--- config.mk ---
export PLATFORM = ihp-sg13g2
export DESIGN_NAME = tm_lif_array_flat
export DESIGN_NICKNAME = d
export VERILOG_FILES = /design/src/rtl/tm_lif_array_if.sv /design/src/rtl/tm_lif_array.sv /design/src/flat_wrapper.sv
export SDC_FILE = /design/constraint.sdc
export NUM_CORES = 1
export LEC_CHECK = 0
export ABC_AREA = 1
export BUFFER_PORTS_ARGS = -buffer_cell sg13g2_buf_2
export CAP_MARGIN = 10
export CORE_MARGIN = 22
export CORE_UTILIZATION = 57
export CTS_BUF_LIST = sg13g2_buf_8
export DETAILED_ROUTE_END_ITERATION = 8
export PLACE_DENSITY = 0.74
export SLEW_MARGIN = 20
export SYNTH_ARGS = -nofsm -noshare
export SYNTH_HDL_FRONTEND = slang
export SYNTH_SLANG_ARGS = --single-unit
export TNS_END_PERCENT = 1
--- constraint.sdc ---
create_clock -name clk -period 3.8 [get_ports clk]
set_input_delay 0.57 -clock clk [delete_from_list [all_inputs] [get_ports clk]]
set_output_delay 0.57 -clock clk [all_outputs]
set_load 0.05 [all_outputs]
--- src/rtl/tm_lif_array_if.sv ---
// Bus bundle for the time-multiplexed LIF array: update controls in,
// spike event stream and membrane trace out.
interface tm_lif_array_if #(
  parameter int WIDTH     = 8,
  parameter int N_NEURONS = 8
);
  localparam int IDX_W = $clog2(N_NEURONS);

  logic                 en;
  logic [WIDTH-1:0]     current;
  logic                 thr_we;
  logic [WIDTH-1:0]     thr_data;
  logic [IDX_W-1:0]     tm_idx;
  logic [N_NEURONS-1:0] spike;
  logic                 spike_valid;
  logic [IDX_W-1:0]     spike_id;
  logic [WIDTH-1:0]     state_out;
  logic [IDX_W-1:0]     state_id;
  logic                 frame_done;

  modport slave (
    input  en, current, thr_we, thr_data,
    output tm_idx, spike, spike_valid, spike_id, state_out, state_id, frame_done
  );

  modport master (
    output en, current, thr_we, thr_data,
    input  tm_idx, spike, spike_valid, spike_id, state_out, state_id, frame_done
  );
endinterface

--- src/rtl/tm_lif_array.sv ---
// Time-multiplexed leaky integrate-and-fire array: one shared update datapath
// walks N_NEURONS membrane states round-robin, one neuron per enabled cycle.
module tm_lif_array #(
  parameter int WIDTH       = 8,
  parameter int N_NEURONS   = 8,
  parameter int LEAK_SHIFT  = 3,
  parameter int IN_SHIFT    = 1,
  parameter int THRESH_INIT = 127,
  parameter int REFRACTORY  = 2
) (
  input  logic           clk,
  input  logic           rst,
  tm_lif_array_if.slave  bus
);
  localparam int IDX_W = $clog2(N_NEURONS);
  // +2 keeps the counter at least one bit wide even when REFRACTORY is 0
  localparam int RW    = $clog2(REFRACTORY + 2);
  localparam logic [IDX_W-1:0] LAST_SLOT = IDX_W'(N_NEURONS - 1);

  logic [WIDTH-1:0]     v_q [N_NEURONS];
  logic [WIDTH-1:0]     v_d [N_NEURONS];
  logic [RW-1:0]        r_q [N_NEURONS];
  logic [RW-1:0]        r_d [N_NEURONS];
  logic [IDX_W-1:0]     slot_q, slot_d;
  logic [IDX_W-1:0]     spike_id_q, spike_id_d;
  logic [IDX_W-1:0]     state_id_q, state_id_d;
  logic [N_NEURONS-1:0] spike_q, spike_d;
  logic                 spike_valid_q, spike_valid_d;
  logic                 frame_done_q, frame_done_d;
  logic [WIDTH-1:0]     thr_q, thr_d;
  logic [WIDTH-1:0]     state_out_q, state_out_d;

  logic [WIDTH-1:0]     leaked;
  logic [WIDTH-1:0]     in_c;
  logic [WIDTH:0]       sum_w;
  logic [WIDTH-1:0]     sum_sat;

  always_comb begin
    leaked  = v_q[slot_q] - (v_q[slot_q] >> LEAK_SHIFT);
    in_c    = bus.current >> IN_SHIFT;
    sum_w   = {1'b0, leaked} + {1'b0, in_c};
    sum_sat = sum_w[WIDTH] ? {WIDTH{1'b1}} : sum_w[WIDTH-1:0];
  end

  always_comb begin
    v_d           = v_q;
    r_d           = r_q;
    slot_d        = slot_q;
    spike_d       = spike_q;
    spike_id_d    = spike_id_q;
    state_id_d    = state_id_q;
    state_out_d   = state_out_q;
    spike_valid_d = 1'b0;
    frame_done_d  = 1'b0;
    // the update below still compares against thr_q, so a same-cycle write
    // only takes effect from the next update
    thr_d         = bus.thr_we ? bus.thr_data : thr_q;

    if (bus.en) begin
      if (r_q[slot_q] != '0) begin
        v_d[slot_q]     = '0;
        r_d[slot_q]     = r_q[slot_q] - RW'(1);
        spike_d[slot_q] = 1'b0;
        state_out_d     = '0;
      end else if (sum_sat >= thr_q) begin
        v_d[slot_q]     = '0;
        r_d[slot_q]     = RW'(REFRACTORY);
        spike_d[slot_q] = 1'b1;
        spike_valid_d   = 1'b1;
        spike_id_d      = slot_q;
        state_out_d     = '0;
      end else begin
        v_d[slot_q]     = sum_sat;
        spike_d[slot_q] = 1'b0;
        state_out_d     = sum_sat;
      end
      state_id_d   = slot_q;
      frame_done_d = (slot_q == LAST_SLOT);
      slot_d       = (slot_q == LAST_SLOT) ? '0 : slot_q + IDX_W'(1);
    end
  end

  always_ff @(posedge clk) begin
    if (rst) begin
      for (int i = 0; i < N_NEURONS; i++) begin
        v_q[i] <= '0;
        r_q[i] <= '0;
      end
      slot_q        <= '0;
      spike_q       <= '0;
      spike_id_q    <= '0;
      state_id_q    <= '0;
      state_out_q   <= '0;
      spike_valid_q <= 1'b0;
      frame_done_q  <= 1'b0;
      thr_q         <= WIDTH'(THRESH_INIT);
    end else begin
      for (int i = 0; i < N_NEURONS; i++) begin
        v_q[i] <= v_d[i];
        r_q[i] <= r_d[i];
      end
      slot_q        <= slot_d;
      spike_q       <= spike_d;
      spike_id_q    <= spike_id_d;
      state_id_q    <= state_id_d;
      state_out_q   <= state_out_d;
      spike_valid_q <= spike_valid_d;
      frame_done_q  <= frame_done_d;
      thr_q         <= thr_d;
    end
  end

  assign bus.tm_idx      = slot_q;
  assign bus.spike       = spike_q;
  assign bus.spike_valid = spike_valid_q;
  assign bus.spike_id    = spike_id_q;
  assign bus.state_out   = state_out_q;
  assign bus.state_id    = state_id_q;
  assign bus.frame_done  = frame_done_q;
endmodule

--- src/flat_wrapper.sv ---
// flat-port wrapper written by rule: the top's interface ports become plain ports
module tm_lif_array_flat 
#(
  parameter int WIDTH       = 8,
  parameter int N_NEURONS   = 8,
  parameter int LEAK_SHIFT  = 3,
  parameter int IN_SHIFT    = 1,
  parameter int THRESH_INIT = 127,
  parameter int REFRACTORY  = 2
)
  (clk, rst, bus_en, bus_current, bus_thr_we, bus_thr_data, bus_tm_idx, bus_spike, bus_spike_valid, bus_spike_id, bus_state_out, bus_state_id, bus_frame_done);
  tm_lif_array_if #(.WIDTH(WIDTH), .N_NEURONS(N_NEURONS)) bus_i ();
  input  logic clk;
  input  logic rst;
  input wire logic [$bits(bus_i.en)-1:0] bus_en;
  input wire logic [$bits(bus_i.current)-1:0] bus_current;
  input wire logic [$bits(bus_i.thr_we)-1:0] bus_thr_we;
  input wire logic [$bits(bus_i.thr_data)-1:0] bus_thr_data;
  output wire logic [$bits(bus_i.tm_idx)-1:0] bus_tm_idx;
  output wire logic [$bits(bus_i.spike)-1:0] bus_spike;
  output wire logic [$bits(bus_i.spike_valid)-1:0] bus_spike_valid;
  output wire logic [$bits(bus_i.spike_id)-1:0] bus_spike_id;
  output wire logic [$bits(bus_i.state_out)-1:0] bus_state_out;
  output wire logic [$bits(bus_i.state_id)-1:0] bus_state_id;
  output wire logic [$bits(bus_i.frame_done)-1:0] bus_frame_done;
  assign bus_i.en = bus_en;
  assign bus_i.current = bus_current;
  assign bus_i.thr_we = bus_thr_we;
  assign bus_i.thr_data = bus_thr_data;
  assign bus_tm_idx = bus_i.tm_idx;
  assign bus_spike = bus_i.spike;
  assign bus_spike_valid = bus_i.spike_valid;
  assign bus_spike_id = bus_i.spike_id;
  assign bus_state_out = bus_i.state_out;
  assign bus_state_id = bus_i.state_id;
  assign bus_frame_done = bus_i.frame_done;
  tm_lif_array #(.WIDTH(WIDTH), .N_NEURONS(N_NEURONS), .LEAK_SHIFT(LEAK_SHIFT), .IN_SHIFT(IN_SHIFT), .THRESH_INIT(THRESH_INIT), .REFRACTORY(REFRACTORY)) u_core (.clk(clk), .rst(rst), .bus(bus_i));
endmodule
After elaboration in Yosys (flattened, before gate mapping)
Index checks and enable logic that the tools add are counted.
Word-level totals
  word-level logic and storage cells: 78
  output and inout port bits: 27
  input bits: 20
  flip-flop bits (word level): 115
Operators by class
  multiplexer cells: 25
  $lt $le $gt $ge: 5
  $add $sub $neg: 4
  bitwise operators: 11
  equal/unequal tests: 1
  reductions and logical operators: 8
Operators by type and width (number)
  $mux W64: 2
  $and A64 B64 Y64: 1
  $bwmux W64: 1
  $mux W8: 8
  $not A64 Y64: 1
  $mux W16: 2
  $bmux W8 S3: 1
  $demux W8 S3: 1
  $and A8 B8 Y8: 2
  $bwmux W16: 1
  $not A8 Y8: 2
  $or A8 B8 Y8: 2
  $add A8 B7 Y9: 1
  $ge A8 B8 Y1: 1
  $sub A8 B5 Y8: 1
  $bmux W2 S3: 1
  $demux W2 S3: 1
  $mux W2: 3
  $ge A4 B4 Y1 const B: 1
  $lt A3 B4 Y1 const B: 1
  $lt A4 B1 Y1 const B: 1
  $not A3 Y4: 1
  $reduce_bool A2 Y1: 2
  $add A3 B1 Y3 const B: 1
  other kinds (12): 15

Depth between registers and ports, before layout
Gate-level depths: netlist (run 1).
  depth after elaboration: 10
  gate-level depth with buffers: 43
  depth with buffers taken out: 39

Worst setup path after synthesis (run 1)
OpenSTA, ideal clock, no wires.
  path kind: register to register
  start point: register u_core.slot_q[2], in the netlist u_core.bus.tm_idx[2]
  end point: register u_core.spike_q[1], in the netlist u_core.bus.spike[1]
  buffers on the path: 4
  cell stages (with the launch flop): 36
  arrival time: 2888 ps
  setup time: 128 ps
  data required time: 3672 ps
  path slack: 784 ps
  clock period less this slack: 3016 ps
  cell sequence: dfrbpq_1 -> buf_16 -> inv_2 -> buf_8 -> nand2_1 -> buf_4 -> nor2_1 -> nor2_1 -> nand2_1 -> nor2_1 -> nand2_2 -> a21oi_2 -> o21ai_1 -> nand2_2 -> nand2_2 -> nand2_2 -> nand3_1 -> xnor2_1 -> xor2_1 -> nand2_2 -> nand2_2 -> nand2_2 -> nand2_2 -> nor2_1 -> nor2_1 -> nand2_1 -> nand2_2 -> nand2_2 -> nand2_2 -> nand2_2 -> nand2_2 -> buf_8 -> nand3_1 -> inv_2 -> nand2_2 -> o21ai_1
Between the ends
  cells in the longest elaborated chain, start to end: 10
  elaborated cells on any way between the ends: 22
  classes of those cells: add/sub (2); order compare (3); mux (11); bitwise (4); reduce/logical (2)
Ends and longest elaborated chain
  from (decl): RTL line tm_lif_array.sv:24  | logic [IDX_W-1:0] slot_q, slot_d;
  from (signal assigned): RTL line tm_lif_array.sv:102  | slot_q <= slot_d;
  $not A3 Y4 (not written as such): RTL line tm_lif_array.sv:39, tm_lif_array.sv:60
  $bmux W8 S3: RTL line tm_lif_array.sv:39  | leaked = v_q[slot_q] - (v_q[slot_q] >> LEAK_SHIFT);
  $mux W8 (not written as such) (2 in series): RTL line tm_lif_array.sv:39
  $sub A8 B5 Y8: RTL line tm_lif_array.sv:39
  $add A8 B7 Y9: RTL line tm_lif_array.sv:41  | sum_w = {1'b0, leaked} + {1'b0, in_c};
  $mux W8: RTL line tm_lif_array.sv:42  | sum_sat = sum_w[WIDTH] ? {WIDTH{1'b1}} : sum_w[WIDTH-1:0];
  $ge A8 B8 Y1: RTL line tm_lif_array.sv:65  | end else if (sum_sat >= thr_q) begin
  $mux W8: RTL line tm_lif_array.sv:65
  $mux W8 (*): RTL line tm_lif_array.sv:60  | if (r_q[slot_q] != '0) begin
  to (signal assigned): RTL line tm_lif_array.sv:103  | spike_q <= spike_d;
  to (decl): RTL line tm_lif_array.sv:27  | logic [N_NEURONS-1:0] spike_q, spike_d;
Mark *: on every way between the ends. The rest lies on a longest branch, timed or not. The select of a mux whose other input is x is not followed.
A chain may end at the register's enable or synchronous reset.

Worst setup path after layout (run 1)
  start point: register u_core.slot_q[2], in the netlist u_core.bus.tm_idx[2]
  end point: register u_core.r_q[5] in the netlist's numbering
Between the ends
  cells in the longest elaborated chain, start to end: 10
  elaborated cells on any way between the ends: 24
  classes of those cells: add/sub (3); order compare (3); mux (12); bitwise (2); reduce/logical (4)
Ends and longest elaborated chain
  $not A3 Y4 (not written as such) (*)
  $bmux W8 S3: RTL line tm_lif_array.sv:39
  $mux W8 (not written as such) (2 in series): RTL line tm_lif_array.sv:39
  $sub A8 B5 Y8: RTL line tm_lif_array.sv:39
  $add A8 B7 Y9: RTL line tm_lif_array.sv:41
  $mux W8: RTL line tm_lif_array.sv:42
  $ge A8 B8 Y1: RTL line tm_lif_array.sv:65
  $reduce_bool A2 Y1 (no source line)
  $reduce_and A2 Y1 (no source line)
  to (signal, indexed assignment): RTL line tm_lif_array.sv:100  | r_q[i] <= r_d[i];
  to (decl): RTL line tm_lif_array.sv:22  | logic [RW-1:0] r_q [N_NEURONS];
Marks and branches as above.

==> metrics.yaml, run 1 <==
drt:
  post_drt_wl_per_cell_um: 23.4
  vias_per_cell: 5.73
  drtAntennaViolNets: 0
  drt_iter0_drc: 685
  vias: 9238
  dr.pass1.iters: 5
  wl_mm: 37.8
  drc_errors: 0
worst_hold_path:
  worst_hold_path_type: "register to register"
  hold_depth: 2
logic_synthesis:
  synth_ff_type: "dfrbpq_1"
  synth_top_cell_by_area: "dfrbpq_1"
  synth-simple-area-share_pct: 44.1
  syn_area_um2: 15700
  synth_compound_area_share_pct: 8.36
  synth.most_common_cell: "nor2_1"
  synthTopCellsByCount: "nor2_1 (376), nand2_1 (239), nand3_1 (138)"
  synth.top_cell.area_share_pct: 36.0
  synth_mux_area_share_pct: 0
  ys_seq_area_share_pct: 36.0
  syn_avg_cell_area_um2: 11.7
  netlist_instances: 1337
  synth-xor-area-share_pct: 1.20
  synthTopCellsByArea: "dfrbpq_1 (36%), nor2_1 (17%), nand2_1 (11%), nand3_1 (8.0%), inv_1 (4.0%)"
  synth_comb_area_leader: "simple AND/OR/NAND/NOR gates"
  synth_seq_cells: 115
  yosys_warnings: 1
  synthDistinctLibCells: 29
sta:
  setup_slack_ns: 0.232
  hold_viol: 0
  skew_ns: 0.00751
  drv_fanout: 1
  min_period_ns: 3.57
  rsz0062_at_grt: "yes"
  post-route-period-util_pct: 93.9
  fmax_mhz: 280
  worst_pin_slew_ns: 0.454
  relSlewSlack_pct: 81.9
  setup_viol: 0
  drv_slew: 0
  hold_slack_ns: 0.288
clock_tree:
  clk_latency_ns: 0.30
  htreeDepth: 5
  cts_buffer_depth: 3
  clk_pin_slew_ns: 0.02
  root_buffer: "buf_8"
  cts_buffers: 49
  cts_sinks: 115
  postCtsHoldBufs: 0
  cts_tree: "built"
floorplanning:
  dieWidth_um: 210
  io_pins: 47
  core_area_um2: 26900
  tap_cells: 0
  start_util_pct: 58.2
  dieArea_um2: 44000
  rows: 43
  die_h_um: 210
global_route:
  grt_max_degree: 17
  grt_pass1_vias: 8815
  grt_pass1_wl_mm: 57.8
  antenna_found_initial: 0
  grt_util_all_layers_pct: 11.2
  grt_remaining_overflow: 0
critical_path:
  critPathKind: "register to register"
  crit_arrival_ns: 3.75
  start_kind: "register"
  cp_max_fo: 8
  slowest_stage: "dfrbpq_1"
  worstSetupEndpointType: "register"
  critPathMaxStageDelay_ns: 0.26
  path_common_cell: "nand2_2"
  worst_r2r_path_depth: 33
  crit_required_ns: 3.98
  rrSetupSlack_ns: 0.23
layout:
  drive_above_1_share_pct: 12.2
  stdcell_area_um2: 18400
  fill_cells: 1439
  area_growth_pct: 17.5
  multiInputGateArea_um2: 8440
  nets: 1620
  antenna-diode-count: 0
  utilization_pct: 68.4
  seq_area_um2: 5640
run_status:
  violations: "fanout limit"
  status: "finished with violations"
placement:
  pre_cts_ws_ns: 0.0513
  hpwl_mm: 28.9
  gp_congestion: 0.540
  place_area_um2: 16900
  port-buffer-count: 45
power:
  peakVddDrop_mv: 13.5
  leakage_nw: 622
  pwr_density_cell_nw_per_um2: 412
job:
  maxCapViolations: 0
==> state kept, by name (all words and copies together) (netlist names) <==
| name | flops |
|---|---|
| u_core.bus.frame_done | 1 |
| u_core.bus.spike | 8 |
| u_core.bus.spike_id | 3 |
| u_core.bus.spike_valid | 1 |
| u_core.bus.state_id | 3 |
| u_core.bus.state_out | 8 |
| u_core.bus.tm_idx | 3 |
| u_core.r_q | 16 |
| u_core.thr_q | 8 |
| u_core.v_q | 64 |
==> path summary, 6_finish.rpt <==
kind,start,endpoint
max,u_core.bus.tm_idx[2],u_core.r_q[5]
max reg2reg,u_core.bus.tm_idx[2],u_core.r_q[5]
min,u_core.r_q[0],u_core.r_q[0]
min reg2reg,u_core.r_q[0],u_core.r_q[0]
==> critical path: cells and delay by family, from the launching register on <==
kind | cells | cell delay [ns]
DFF | 1 | 0.26
xor gates and xnor gates | 2 | 0.35
and+or+nand+nor | 24 | 1.90
AOI/OAI and AO/OA | 3 | 0.32
buffers and inverters | 4 | 0.64
==> layer usage <==
layer / wire (µm) / track usage, % / vias to the layer above
Metal1: - / - / 4741
Metal2: 18500 / 27.8 / 4135
Metal3: 16800 / 17.8 / 352
Metal4: 2430 / 0.522 / 10
Metal5: 91 / 0 / -
==> area by class of cell <==
| class | instances | area share (%) |
|---|---|---|
| multi-input cells | 1017 | 45.8 |
| flip-flops and latches | 115 | 30.6 |
| repair buffers | 182 | 8.71 |
| clock buffers | 49 | 6.28 |
| tie cells | 115 | 4.53 |
| inverters | 120 | 3.65 |
| clock inverters | 13 | 0.384 |
==> stage by stage <==
| step | total power, mW | std cells | setup TNS, ns |
|---|---|---|---|
| after floorplan | 4.92 | 1451 | 0 |
| after global placement | 5.73 | 1536 | 0 |
| after detailed placement | 5.84 | 1536 | 0 |
| after CTS | 7.27 | 1598 | 0 |
| after global routing | 8.07 | 1611 | -1.01 |
| final | 7.59 | 1611 | 0 |
==> report_power, final <==
group	switching [mW]	total, mW	internal, mW
Combinational	2.63	4.05	1.42
Clock	0.471	1.42	0.952
Sequential	0.0877	2.11	2.02
Total	3.19	7.59	4.39
==> cell usage in the layout (no fill, tap or decap), types with 4 or more instances in the layout <==
cell / instances
dfrbpq_1: 114
nor2b_1: 15
a22oi_1: 15
nand4_1: 24
nand2_2: 38
a21oi_2: 9
nor2_2: 14
o21ai_1: 53
tiehi: 115
nand2b_1: 9
nand3_1: 138
nor2_1: 372
inv_1: 129
nor3_2: 4
buf_2: 59
buf_4: 13
nor3_1: 10
xnor2_1: 12
nand2_1: 239
a21oi_1: 59
buf_1: 105
buf_8: 54
==> kinds of logic (layout without fill, tap and decap cells) <==
logic type,Yosys count,in the layout
other,1,115
AOI/OAI and AO/OA,136,136
buffers and inverters,204,364
xor gates and xnor gates,13,13
DFF,115,115
and+or+nand+nor,868,868
==> what timing repair did <==
action	in CTS	in global routing
endpoints found under the hold margin	0	0
setup buffers	0	13
endpoints found under the setup margin	0	100
gates resized for setup	0	23
Power figures use the tool's default switching activity.
==> run 2, diff against run 1 <==
GPL_ROUTABILITY_DRIVEN = 0   (was default)
clock period = 4 ns   (was 3.8 ns; I/O delays follow)
==> run 2 against run 1 <==
Effect of this change:
- the flow still finishes with violations (fanout limit)
- sequential power down 5%
- routed wire length down 0.60%
- sequential cell count unchanged
- non-clock buffer count down 8
- worst hold slack better by 0.0021 ns
- critical path depth up 5
- fmax down 2.9%
- largest power group unchanged
==> metrics.yaml, run 2 (same netlist as run 1, synthesis figures left out) <==
clock_tree:
  root_buffer: "buf_8"
  cts_buffers: 49
  cts_tree: "built"
  htreeDepth: 5
  cts_sinks: 115
  cts_buffer_depth: 3
  clk_latency_ns: 0.30
  clk_pin_slew_ns: 0.03
layout:
  area_growth_pct: 16.8
  stdcell_area_um2: 18300
  top_register: "u_core.v_q"
  largestRegisters: "u_core.v_q x64, u_core.r_q x16"
  nets: 1612
  drive_above_1_share_pct: 11.9
  layout_commonest_cell: "nor2_1"
  antenna-diode-count: 0
  final_cell_mix: "nor2_1 (372), nand2_1 (239), nand3_1 (138)"
  largest_reg_flops: 64
sta:
  setup_slack_ns: 0.327
  hold_viol: 0
  min_period_ns: 3.67
  fmax_mhz: 272
  finalSetupTns_ns: 0
  drv_fanout: 1
  skew_ns: 0.0104
  worst_pin_slew_ns: 0.387
  hold_slack_ns: 0.290
  relSlewSlack_pct: 84.6
  rsz0062_at_grt: "no"
  post-route-period-util_pct: 91.8
  drv_slew: 0
  setup_viol: 0
worst_hold_path:
  worst_hold_path_type: "register to register"
  hold_depth: 2
placement:
  place_area_um2: 16900
  pre_cts_ws_ns: 0.110
  port-buffer-count: 45
  hpwl_mm: 28.5
drt:
  vias_per_cell: 5.72
  vias: 9169
  dr.pass1.iters: 5
  drtAntennaViolNets: 0
  drc_errors: 0
  wl_mm: 37.5
  post_drt_wl_per_cell_um: 23.4
  drt_iter0_drc: 590
critical_path:
  crit_required_ns: 4.18
  start_kind: "register"
  path_common_cell: "nand2_2"
  r2r-start: "u_core.bus.tm_idx[1]"
  critPathTopFamily: "simple AND/OR/NAND/NOR gates"
  worst_r2r_path_depth: 38
  cp_max_fo: 8
  worstSetupEndpoint: "u_core.v_q[14]"
  slowest_stage: "nor2_2"
  rrSetupSlack_ns: 0.33
  crit_start: "u_core.bus.tm_idx[1]"
  critPathMaxStageDelay_ns: 0.23
  path_buf_inv: 6
  worstSetupEndpointType: "register"
  rr_endpoint: "u_core.v_q[14]"
  crit_arrival_ns: 3.86
  critPathKind: "register to register"
  worst-path-stages: 38
power:
  leakage_nw: 621
  peakVddDrop_mv: 12.6
  p_total_mw: 7.14
  pwr_density_cell_nw_per_um2: 390
floorplanning:
  io_pins: 47
  start_util_pct: 58.2
  die_h_um: 210
  tap_cells: 0
  dieWidth_um: 210
  rows: 43
  core_area_um2: 26900
  dieArea_um2: 44000
job:
  maxCapViolations: 0
global_route:
  antenna_found_initial: 0
  grt_pass1_wl_mm: 57.2
  grt_util_all_layers_pct: 11.2
  grt_max_degree: 17
  grt_pass1_vias: 8628
  grt_remaining_overflow: 0
run_status:
  status: "finished with violations"
  violations: "fanout limit"
run 2: cell types whose count changed in the layout (fill, tap and decap cells not counted):
cell | before | now
buf_4 | 13 | 8
inv_4 | 0 | 1
nor3_1 | 10 | 12
buf_1 | 105 | 102
nor3_2 | 4 | 2
inv_2 | 3 | 2
run 2: worst reg2reg max path: cells and delay by family (launching register included):
family,cells,stage delay [ns]
AO/OA/AOI/OAI,2,0.20
buffers and inverters,6,0.92
flip-flops,1,0.20
AND/OR/NAND/NOR,30,2.26
run 2: power breakdown:
part,internal [mW],switching [mW]
Clock,0.904,0.441
Combinational,1.27,2.52
Sequential,1.92,0.0812
run 2: metal layers:
metal   wire length [µm]  vias up  share of wire (%)  track usage, %
Metal5                68        -               0.18               0
Metal4              2750        6                7.3            1.17
Metal3             17000      356                 45            18.2
Metal2             17700     4091                 47            26.6
Metal1                 -     4716                  -               -
run 2: worst min-delay path by stage:
stage	from	to	slack [ns]
after detailed placement	u_core.r_q[10]	u_core.r_q[10]	0.28
after global placement	u_core.r_q[8]	u_core.r_q[8]	0.28
after floorplan	u_core.r_q[3]	u_core.r_q[3]	0.27
after global routing	u_core.r_q[10]	u_core.r_q[10]	0.31
final	u_core.r_q[9]	u_core.r_q[9]	0.29
after CTS	u_core.r_q[10]	u_core.r_q[10]	0.29
run 2: area by class of cell:
cell class / instances / area [µm²]
Sequential cell: 115 / 5640
Timing Repair Buffer: 174 / 1510
Inverter: 120 / 675
Clock inverter: 13 / 70.8
Clock buffer: 49 / 1160
Fill cell: 1463 / 8610
Multi-Input combinational cell: 1017 / 8420
Tie cell: 115 / 835
run 2: repair_timing:
action | CTS | global route
endpoints found under the hold margin | 0 | 0
hold buffers | 0 | 0
resized for setup | 0 | 15
setup buffers | 0 | 12
setup endpoints to repair | 0 | 86
run 2: per-stage QoR:
step | utilization (%) | instances
floorplan | - | 1451
global placement | 62.7 | 1529
detailed placement | 62.7 | 1529
CTS | 67.2 | 1591
global route | 68.0 | 1603
finish | 68.0 | 1603
==> run 3, diff against run 2 <==
BUFFER_PORTS_ARGS = default   (was -buffer_cell sg13g2_buf_2)
CTS_CLUSTER_SIZE = 7   (was default)
DONT_BUFFER_PORTS = 1   (was default)
PLACE_DENSITY = 0.72   (was 0.74)
TNS_END_PERCENT = 20   (was 1)
==> run 3 against run 2 <==
Effect of this change:
- the run still ends with fanout limit unresolved
- critical path depth is the same
- sequential cell count is the same
- non-clock buffer count shrank 62
- cell area shrank 3.0%
- power shrank 2.3%
- cell count shrank 3.9%
- utilization shrank 2.1 points
- global-route usage shrank 0.18 points
- sequential power grew 3%
- worst hold slack lost 0.0036 ns
- via count shrank 1.9%
- clock power is essentially flat
==> metrics.yaml, run 3 (same netlist as run 1, synthesis figures left out) <==
floorplanning:
  dieArea_um2: 44000
  core_area_um2: 26900
  die_h_um: 210
  start_util_pct: 58.2
  tap_cells: 0
  rows: 43
  dieWidth_um: 210
  io_pins: 47
sta:
  setup_viol: 0
  worst_pin_slew_ns: 0.514
  finalSetupTns_ns: 0
  fmax_mhz: 274
  post-route-period-util_pct: 91.1
  drv_fanout: 1
  skew_ns: 0.00684
  min_period_ns: 3.64
  drv_slew: 0
  hold_viol: 0
  relSlewSlack_pct: 79.5
  rsz0062_at_grt: "no"
clock_tree:
  cts_tree: "built"
  clk_latency_ns: 0.30
  postCtsHoldBufs: 0
  cts_buffers: 49
  htreeDepth: 5
  cts_buffer_depth: 3
  root_buffer: "buf_8"
  clk_pin_slew_ns: 0.02
  cts_sinks: 115
critical_path:
  cp_max_fo: 8
  critPathMaxStageDelay_ns: 0.24
  start_kind: "register"
  worstSetupEndpointType: "register"
  crit_required_ns: 4.18
  critPathKind: "register to register"
  path_common_cell: "nand2_2"
  crit_arrival_ns: 3.83
  slowest_stage: "dfrbpq_2"
drt:
  vias: 8995
  dr.pass1.iters: 5
  wl_mm: 36.5
  drc_errors: 0
  wl_metal4_mm: 2.06
  post_drt_wl_per_cell_um: 23.7
  highest_layer: "Metal5"
  drt-metal2-wl_mm: 17.8
  vias_per_cell: 5.84
  drtAntennaViolNets: 0
  metal3_wirelength_mm: 16.7
  drt_iter0_drc: 592
placement:
  hpwl_mm: 27.0
  port-buffer-count: 0
  dp.cells: 1460
layout:
  antenna-diode-count: 0
  area_growth_pct: 13.3
  final_cell_count_no_fill: 1541
  top_register: "u_core.v_q"
  largestRegisters: "u_core.v_q x64, u_core.r_q x16"
  utilization_pct: 65.9
  layout_commonest_cell: "nor2_1"
  final_cell_mix: "nor2_1 (370), nand2_1 (238), nand3_1 (138)"
  largest_reg_flops: 64
  drive_above_1_share_pct: 9.54
  nets: 1550
power:
  pwr_density_cell_nw_per_um2: 393
  leakage_nw: 658
  p_total_mw: 6.97
  peakVddDrop_mv: 14.9
job:
  maxCapViolations: 0
run_status:
  violations: "fanout limit"
  status: "finished with violations"
global_route:
  grt_remaining_overflow: 0
  grt_pass1_vias: 8651
  grt_util_all_layers_pct: 11.0
  antenna_found_initial: 0
  grt_pass1_wl_mm: 57.0
  grt_max_degree: 97
worst_hold_path:
  worst_hold_path_type: "register to register"
==> run 3: area by class of cell <==
class | instances | area (µm²)
flip-flops and latches | 115 | 5640
clock buffers | 49 | 1160
clock inverters | 13 | 70.8
repair buffers | 112 | 931
tie cells | 115 | 835
inverters | 120 | 671
multi-input cells | 1017 | 8450
fillers | 1443 | 9170
==> run 3: metal layers <==
layer	vias to the layer above	GRT usage (%)
Metal3	331	17.9
Metal1	4591	-
Metal2	4061	26.9
Metal4	12	0.381
Metal5	-	0
==> run 3: repair_timing <==
action | in CTS | in global routing
setup buffers | 0 | 19
endpoints found under the setup margin | 0 | 89
resized for setup | 0 | 16
==> run 3: critical path: cells and delay by family, from the launching register on <==
kind	cells	cell delay, ns
AND/OR/NAND/NOR	34	2.76
buffers and inverters	4	0.54
flip-flops	1	0.24
==> run 3: power breakdown <==
group          switching [mW]  internal [mW]
clock                   0.445          0.904
sequential              0.151           1.92
combinational            2.36           1.19
total                    2.96           4.01
==> run 3: stage by stage <==
stage          hold slack, ns  worst slack, ns  cell area, µm²
6_report                0.286            0.357           17700
5_1_grt                 0.316           0.0272           17700
4_1_cts                 0.289           0.0657           17500
3_5_place_dp            0.281           0.0912           16300
3_3_place_gp            0.276            0.179           16300
2_1_floorplan           0.266            0.984           16500
==> run 3: worst paths after layout <==
| kind | depth (start not counted) | slack, ns | startpoint | endpoint |
|---|---|---|---|---|
| worst max-delay path | 38 | 0.36 | u_core.bus.tm_idx[1] | u_core.v_q[32] |
| worst min-delay path | 2 | 0.29 | u_core.r_q[8] | u_core.r_q[8] |
| worst max register to register | 38 | 0.36 | u_core.bus.tm_idx[1] | u_core.v_q[32] |
| worst min register to register | 2 | 0.29 | u_core.r_q[8] | u_core.r_q[8] |
